==> src/rtl/uart_rx_pkg.sv <==
// Shared UART definitions: state encodings and framing constants.
// Used by uart_rx; optional parity is enabled with UART_RX_PARITY_EN.
package uart_rx_pkg;

    localparam int DEFAULT_CLKS_PER_BIT = 217;
    localparam int DATA_BITS            = 8;

    typedef enum logic [2:0] {
        sIDLE      = 3'd0,
        sSTART     = 3'd1,
        sDATA      = 3'd2,
        sPARITY    = 3'd3,
        sSTOP      = 3'd4,
        sWAIT_HIGH = 3'd5
    } state_t;

endpackage

==> src/rtl/sync_2ff.sv <==
// Two-flop synchronizer for asynchronous single-bit inputs.
// The reset value is a parameter so idle-high and idle-low lines both fit.
module sync_2ff #(
    parameter logic RESET_VAL = 1'b0
) (
    input  logic clk,
    input  logic reset,
    input  logic d,
    output logic q
);

    logic meta;

    always_ff @(posedge clk or posedge reset) begin
        if (reset) begin
            meta <= RESET_VAL;
            q    <= RESET_VAL;
        end else begin
            meta <= d;
            q    <= meta;
        end
    end

endmodule

==> src/rtl/uart_rx.sv <==
// 8N1 UART receiver with mid-bit sampling and framing-error reporting.
// Define UART_RX_PARITY_EN to add an even-parity bit between data and stop.
module uart_rx
    import uart_rx_pkg::*;
#(
    parameter int CLKS_PER_BIT = DEFAULT_CLKS_PER_BIT
) (
    input  logic                 clk_25mhz,
    input  logic                 reset,
    input  logic                 rx,
    output logic [DATA_BITS-1:0] data,
    output logic                 data_valid,
    output logic                 frame_err,
    output logic                 busy
);

    localparam int TW = $clog2(CLKS_PER_BIT);
    localparam logic [TW-1:0] HALF = TW'(CLKS_PER_BIT / 2 - 1);
    localparam logic [TW-1:0] FULL = TW'(CLKS_PER_BIT - 1);

    state_t               state, state_d;
    logic                 rx_s;
    logic [TW-1:0]        timer;
    logic [2:0]           bit_idx;
    logic [DATA_BITS-1:0] shreg;
    logic                 tick;
    logic                 frame_bad;
    logic                 load_half;
    logic                 load_full;
    logic                 do_shift;
    logic                 ok_strobe;
    logic                 err_strobe;
`ifdef UART_RX_PARITY_EN
    logic                 do_par;
    logic                 par_err;
`endif

    sync_2ff #(
        .RESET_VAL(1'b1)
    ) u_sync (
        .clk  (clk_25mhz),
        .reset(reset),
        .d    (rx),
        .q    (rx_s)
    );

    assign tick = (timer == '0);
    assign busy = (state != sIDLE);

`ifdef UART_RX_PARITY_EN
    assign frame_bad = !rx_s || par_err;
`else
    assign frame_bad = !rx_s;
`endif

    always_ff @(posedge clk_25mhz or posedge reset) begin
        if (reset) state <= sIDLE;
        else       state <= state_d;
    end

    always_comb begin
        state_d    = state;
        load_half  = 1'b0;
        load_full  = 1'b0;
        do_shift   = 1'b0;
        ok_strobe  = 1'b0;
        err_strobe = 1'b0;
`ifdef UART_RX_PARITY_EN
        do_par     = 1'b0;
`endif
        unique case (state)
            sIDLE: begin
                if (!rx_s) begin
                    state_d   = sSTART;
                    load_half = 1'b1;
                end
            end
            sSTART: begin
                if (tick) begin
                    if (rx_s) begin
                        state_d = sIDLE;
                    end else begin
                        state_d   = sDATA;
                        load_full = 1'b1;
                    end
                end
            end
            sDATA: begin
                if (tick) begin
                    do_shift  = 1'b1;
                    load_full = 1'b1;
                    if (bit_idx == 3'(DATA_BITS - 1)) begin
`ifdef UART_RX_PARITY_EN
                        state_d = sPARITY;
`else
                        state_d = sSTOP;
`endif
                    end
                end
            end
`ifdef UART_RX_PARITY_EN
            sPARITY: begin
                if (tick) begin
                    do_par    = 1'b1;
                    load_full = 1'b1;
                    state_d   = sSTOP;
                end
            end
`endif
            sSTOP: begin
                if (tick) begin
                    if (!frame_bad) begin
                        ok_strobe = 1'b1;
                        state_d   = sIDLE;
                    end else begin
                        err_strobe = 1'b1;
                        state_d    = rx_s ? sIDLE : sWAIT_HIGH;
                    end
                end
            end
            sWAIT_HIGH: begin
                if (rx_s) state_d = sIDLE;
            end
            default: state_d = sIDLE;
        endcase
    end

    // Timer is reloaded on every sample, so it never has to wrap.
    always_ff @(posedge clk_25mhz or posedge reset) begin
        if (reset) begin
            timer <= '0;
        end else if (load_half) begin
            timer <= HALF;
        end else if (load_full) begin
            timer <= FULL;
        end else if (state == sIDLE || state == sWAIT_HIGH) begin
            timer <= '0;
        end else if (!tick) begin
            timer <= timer - TW'(1);
        end
    end

    always_ff @(posedge clk_25mhz or posedge reset) begin
        if (reset) begin
            bit_idx <= '0;
            shreg   <= '0;
        end else begin
            if (state != sDATA) bit_idx <= '0;
            else if (do_shift)  bit_idx <= bit_idx + 3'd1;
            if (do_shift) shreg <= {rx_s, shreg[DATA_BITS-1:1]};
        end
    end

`ifdef UART_RX_PARITY_EN
    always_ff @(posedge clk_25mhz or posedge reset) begin
        if (reset)       par_err <= 1'b0;
        else if (do_par) par_err <= ^{shreg, rx_s};
    end
`endif

    always_ff @(posedge clk_25mhz or posedge reset) begin
        if (reset) begin
            data       <= '0;
            data_valid <= 1'b0;
            frame_err  <= 1'b0;
        end else begin
            data_valid <= ok_strobe;
            frame_err  <= err_strobe;
            if (ok_strobe) data <= shreg;
        end
    end

endmodule

==> config.mk <==
export PLATFORM = asap7
export DESIGN_NAME = uart_rx
export DESIGN_NICKNAME = d
export VERILOG_FILES = /design/src/rtl/uart_rx_pkg.sv /design/src/rtl/sync_2ff.sv /design/src/rtl/uart_rx.sv
export SDC_FILE = /design/constraint.sdc
export NUM_CORES = 1
export LEC_CHECK = 0
export BUFFER_PORTS_ARGS = -buffer_cell BUFx2_ASAP7_75t_R
export CAP_MARGIN = 5
export CORE_MARGIN = 1.2
export CORE_UTILIZATION = 57
export CORNER = TC
export DETAILED_ROUTE_END_ITERATION = 6
export PLACE_DENSITY = 0.78
export SETUP_SLACK_MARGIN = 2.0
export SYNTH_ARGS = -nofsm -noshare
export SYNTH_HDL_FRONTEND = slang
export SYNTH_SLANG_ARGS = --single-unit
==> constraint.sdc <==
# times in ps, capacitances in fF
create_clock -name clk_25mhz -period 703 [get_ports clk_25mhz]
set_input_delay 35.15 -clock clk_25mhz [delete_from_list [all_inputs] [get_ports clk_25mhz]]
set_output_delay 35.15 -clock clk_25mhz [all_outputs]
set_load 1 [all_outputs]
==> results of run 1 <==
-- cell usage in the layout (no fill, tap or decap), drive strengths merged, types with 2 or more instances in the layout --
| master | synthesis | final |
|---|---|---|
| DFFASRHQN | 34 | 34 |
| TIEHI | 1 | 34 |
| INV | 26 | 27 |
| OA21 | 25 | 25 |
| BUF | 9 | 23 |
| NAND2 | 14 | 14 |
| OR3 | 10 | 10 |
| AND2 | 10 | 10 |
| AO21 | 8 | 8 |
| NOR2 | 7 | 7 |
| AND3 | 7 | 7 |
| AND4 | 7 | 7 |
| XNOR2 | 5 | 5 |
| OR4 | 3 | 3 |
| OA211 | 3 | 3 |
| OR2 | 2 | 2 |
| AND5 | 2 | 2 |
-- tightest hold or removal path, cell delays in order --
cell	delay (ps)
BUFx2	15
BUFx2	17
BUFx2	17
-- through the flow --
step | setup slack, ps | total power, mW
finish | 385 | 0.0767
global placement | 399 | 0.0392
detailed placement | 392 | 0.0393
floorplan | 455 | 0.0388
CTS | 386 | 0.0770
global route | 374 | 0.0789
-- registers in the layout, summed over array words and instances (netlist names) --
signal and flops:
data 8, shreg 8, timer 8, bit_idx 3, state 3, data_valid 1, frame_err 1, u_sync.meta 1
u_sync.q 1
-- power groups by stage --
stage / clock (mW) / sequential [mW] / combinational [mW]
finish: 0.0385 / 0.0349 / 0.00335
global route: 0.0404 / 0.0349 / 0.00369
CTS: 0.0388 / 0.0349 / 0.00328
detailed placement: 0 / 0.0362 / 0.00310
global placement: 0 / 0.0361 / 0.00306
floorplan: 0 / 0.0359 / 0.00283
-- layout make-up --
class	instances	area, um^2	area share, %
sequential	34	12.9	42.4
multi-input combinational	111	11.5	37.7
tie	34	1.49	4.89
tap	48	1.40	4.60
timing repair buffer	16	1.18	3.88
inverter	26	1.15	3.79
clock buffer	7	0.744	2.45
clock inverter	1	0.0875	0.288
-- worst paths after layout --
| path | start | end | slack (ps) | cells after the start |
|---|---|---|---|---|
| min in group asynchronous | reset | data_valid$_DFF_PP0_ | 11 | 3 |
| setup / recovery | state[0]$_DFFE_PP0P_ | data[4]$_DFFE_PP0P_ | 385 | 4 |
| setup reg to reg | state[0]$_DFFE_PP0P_ | data[4]$_DFFE_PP0P_ | 385 | 4 |
| max in group asynchronous | reset | u_sync.q$_DFF_PP1_ | 628 | 3 |
| hold reg to reg | u_sync.meta$_DFF_PP1_ | u_sync.q$_DFF_PP1_ | 48 | 1 |
| hold / removal | rx | u_sync.meta$_DFF_PP1_ | 11 | 3 |
-- metal layers --
layer	vias to the layer above	routed length [um]
M5	0	7
M1	660	-
M4	12	46
M7	-	0
M3	130	211
M6	0	0
M2	930	163
-- cells by family after synthesis --
group           after synthesis  synth area share, %
simple gates                 64                 23.1
buf+inv                      35                 8.18
compound gates               41                 16.4
other cells                   1                0.165
xor+xnor                      6                 3.62
flops                        34                 48.5
==> impl_metrics.yaml, run 1 <==
final_layout:
  drive_above_1_share_pct: 32.3
  design_area_um2: 30.4
  fillers: 231
  fin_cells: 277
  area_growth_pct: 14.4
  final_nets: 231
  utilization_pct: 69.5
  antenna_cells: 0
status:
  status: "finished clean"
synthesis:
  ys.flop_type: "DFFASRHQNx1"
  synth_area_leader_cell: "DFFASRHQNx1"
  yosysMostFrequentCell: "DFFASRHQNx1"
  ys_seq_area_share_pct: 48.5
  synth_top_area_share_pct: 48.5
  yosys_warnings: 1
  synth.avg_cell_area_um2: 0.147
  synth_area_um2: 26.6
  synth_common_cells: "34 x DFFASRHQNx1, 25 x INVx1, 25 x OA21x2, 14 x NAND2x1"
  syn_inst: 181
  async_flop_share_pct: 100
  ys_ff_latch: 34
  ys_top_cells_by_area: "DFFASRHQNx1 49%, OA21x2 9.6%, NAND2x1 4.6%"
  synthDistinctLibCells: 31
place:
  hpwl_um: 306
  dpl_cell_area_um2: 29.4
  placedCellCount: 267
  gp_congestion: 0.519
  io_buffers: 13
pwr:
  p_sw_mw: 0.0229
  combPwrFrac_pct: 4.4
  pwr-share-clk_pct: 50.1
  p_leak_nw: 24.5
  power.density_mw_per_mm2: 2520
  swShare_pct: 29.8
  vdd_drop_max_mv: 0.733
  p_seq_share_pct: 45.5
  p_int_mw: 0.0538
worst_setup_path:
  end_kind: "flop"
  crit_chain: "INVx1 -> OR4x1 -> NOR2x1 -> OA21x2"
  critical_path_required_ps: 740
  crit_path_max_fanout: 12
  worstPathArrival_ps: 355
  cp_top_family: "simple AND/OR/NAND/NOR gates"
  path_class: "reg -> reg"
  crit_path_max_incr_delay_ps: 104
  crit_slowest_cell: "DFFASRHQNx1"
  crit_buf_inv: 1
  startpoint_type: "flop"
cts:
  cts_resized: 0
  htreeDepth: 2
  clock_latency_ps: 52
  clk_pin_slew_ps: 33
  max-clock-path-buffers: 2
  hold_buffers: 2
  postCtsSetupRepairBufs: 0
  cts_tree: "built"
  cts-root-buf: "BUFx2"
  cts_buffers: 5
  clock-sinks: 34
sta:
  slew_headroom_pct: 57.5
  rsz0062_at_grt: "no"
  clock_skew_ps: 4.93
  whs_ps: 11.3
  setup_tns_ps: 0
  setup_viol: 0
  slew_viol_final: 0
  fin_crit_sh_pct: 45.2
  tightest_slew_ps: 136
  fmax_mhz: 3150
  finalHoldViolCount: 0
  fin_crit_ps: 318
grt:
  grtUsagem3_pct: 12.9
  grt-ovfl-total: 0
  use_m2_pct: 15.1
  grt_pass1_vias: 1614
  grt-busiest-layer: "M2"
  grt_max_degree: 35
  grt.total_usage_pct: 6.59
  grt_first_pass_wirelength_um: 743
  grt_use_m4_pct: 2.46
detailed_routing:
  via_per_inst: 6.25
  wl_um: 430
  dr.pass1.iters: 2
  drc: 0
  wl_per_cell_um: 1.55
  vias: 1732
  antenna_left: 0
  drt_iter0_drc: 41
die:
  start_util_pct: 60.7
  io_pins: 14
  die_h_um: 9.23
  die_w_um: 9.23
  core-area_um2: 43.7
  dieArea_um2: 85.1
  rows: 24
run:
  cap_violations: 0
hold_path:
  min_path_type: "in -> reg"
(Power assumes the default switching activity.)
==> run 2: changes to the inputs <==
- clock period: 703 -> 302 ps (I/O delays scaled with it)
==> run 2 against run 1 <==
  * Maximum frequency grew 19%
  * Sequential share of layout area shrank 0.92 points
  * Final cell count grew 2.5%
  * Clock power grew 120%
  * Die area is the same
  * Total power grew 130%
  * Hold slack lost 8.5 ps
  * Register-to-register slack lost 350 ps
  * Routed wire length grew 0.47%
  * Count of clock-buffer cells in the layout is the same
==> impl_metrics.yaml, run 2 (synthesis gave the netlist of run 1 again) <==
detailed_routing:
  drc: 0
  via_per_inst: 6.18
  vias: 1754
  antenna_left: 0
  wl_per_cell_um: 1.52
  drt_iter0_drc: 32
  wl_um: 432
  dr.pass1.iters: 3
run:
  cap_violations: 0
die:
  io_pins: 14
  rows: 24
  die_h_um: 9.23
  start_util_pct: 60.7
  core-area_um2: 43.7
  dieArea_um2: 85.1
  die_w_um: 9.23
cts:
  cts_tree: "built"
  postCtsSetupRepairBufs: 0
  htreeDepth: 2
  clk_pin_slew_ps: 29
  clock_latency_ps: 51
  cts_buffers: 5
  cts-root-buf: "BUFx2"
  hold_buffers: 4
  cts_resized: 0
  clock-sinks: 34
  max-clock-path-buffers: 2
status:
  status: "finished clean"
pwr:
  power.density_mw_per_mm2: 5680
  vdd_drop_max_mv: 1.58
  p_leak_nw: 25.9
worst_setup_path:
  r2r_start: "timer[1]$_DFFE_PP0P_"
  ff2ff_path_depth: 4
  critPathCapture: "data[4]$_DFFE_PP0P_"
  worstPathArrival_ps: 301
  crit_slowest_cell: "DFFASRHQNx1"
  crit_path_max_fanout: 9
  crit_path_max_incr_delay_ps: 81
  r2r_slack_ps: 36
  startpoint_type: "flop"
  end_kind: "flop"
  crit_chain: "AND5x2 -> NAND2x1 -> NOR2x1 -> OA21x2"
  critical_path_required_ps: 337
  reg2reg_to: "data[4]$_DFFE_PP0P_"
  critPathLaunch: "timer[1]$_DFFE_PP0P_"
  path_class: "reg -> reg"
sta:
  tightest_slew_ps: 120
  slew_headroom_pct: 62.6
  finalHoldViolCount: 0
  rsz0062_at_grt: "no"
  slew_viol_final: 0
  setup_viol: 0
  setup_tns_ps: 0
  fin_crit_sh_pct: 88.1
  fin_crit_ps: 266
  fmax_mhz: 3760
  clock_skew_ps: 4.11
  timing.final.ws_setup_ps: 35.8
grt:
  grt-busiest-layer: "M2"
  grt_max_degree: 23
  grtUsagem3_pct: 12.2
  use_m2_pct: 15.6
  grt-ovfl-total: 0
  grt_use_m4_pct: 2.22
  grt_first_pass_wirelength_um: 729
  grt.total_usage_pct: 6.51
  grt_pass1_vias: 1591
place:
  pre_cts_ws_ps: 41.1
  io_buffers: 13
  hpwl_um: 325
  gp_congestion: 0.512
final_layout:
  area_growth_pct: 17.0
  final_cell_mix: "34 x DFFASRHQNx1, 34 x TIEHIx1, 25 x INVx1, 25 x OA21x2, 22 x BUFx2"
  top_regs: "data x8, shreg x8, timer x8"
  multi_input_area_um2: 11.5
  drive_above_1_share_pct: 34.3
  regArea_um2: 12.9
  utilization_pct: 71.0
  fillers: 234
  final_nets: 239
  antenna_cells: 0
hold_path:
  min_path_type: "in -> async"
-- run 2: worst min-delay path by stage --
| stage | cells past startpoint | start | slack, ps | end |
|---|---|---|---|---|
| after floorplan | 0 | rx | 5 | u_sync.meta$_DFF_PP1_ |
| after global placement | 1 | rx | 21 | u_sync.meta$_DFF_PP1_ |
| after detailed placement | 1 | rx | 21 | u_sync.meta$_DFF_PP1_ |
| after CTS | 3 | reset | 1 | data_valid$_DFF_PP0_ |
| after global routing | 3 | reset | 2 | data_valid$_DFF_PP0_ |
| final | 3 | reset | 3 | data_valid$_DFF_PP0_ |
-- run 2: final cells by class --
cell class,instances,area share [%]
tap,48,4.50
inverter,26,3.71
sequential,34,41.5
clock buffer,7,2.49
timing repair buffer,24,6.15
tie,34,4.79
multi-input combinational,111,36.9
-- run 2: worst max-delay path, delay by kind of cell, from the launching register on --
family | cells | cell delay (ps)
AND/OR/NAND/NOR | 3 | 135
flip-flops | 1 | 81
AO/OA/AOI/OAI | 1 | 32
-- run 2: through the flow --
stage                     cell area (um^2)  total power [mW]  std cells  hold slack (ps)
after floorplan                       28.0            0.0902        214             4.72
after global placement                30.0            0.0915        273             20.7
after detailed placement              30.0            0.0916        273             20.6
after CTS                             31.1             0.177        284             1.28
after global routing                  31.1             0.182        284             2.41
final                                 31.1             0.176        284             2.80
-- run 2: report_power, final --
group / switching [mW] / internal [mW]
registers: 0.000663 / 0.0807
clock network: 0.0421 / 0.0445
logic: 0.00643 / 0.00202
-- run 2: layer usage --
layer | vias to the layer above | wire (um)
M6 | 0 | 0
M3 | 100 | 209
M4 | 15 | 43
M1 | 675 | -
M5 | 0 | 9
M2 | 964 | 168
M7 | - | 0
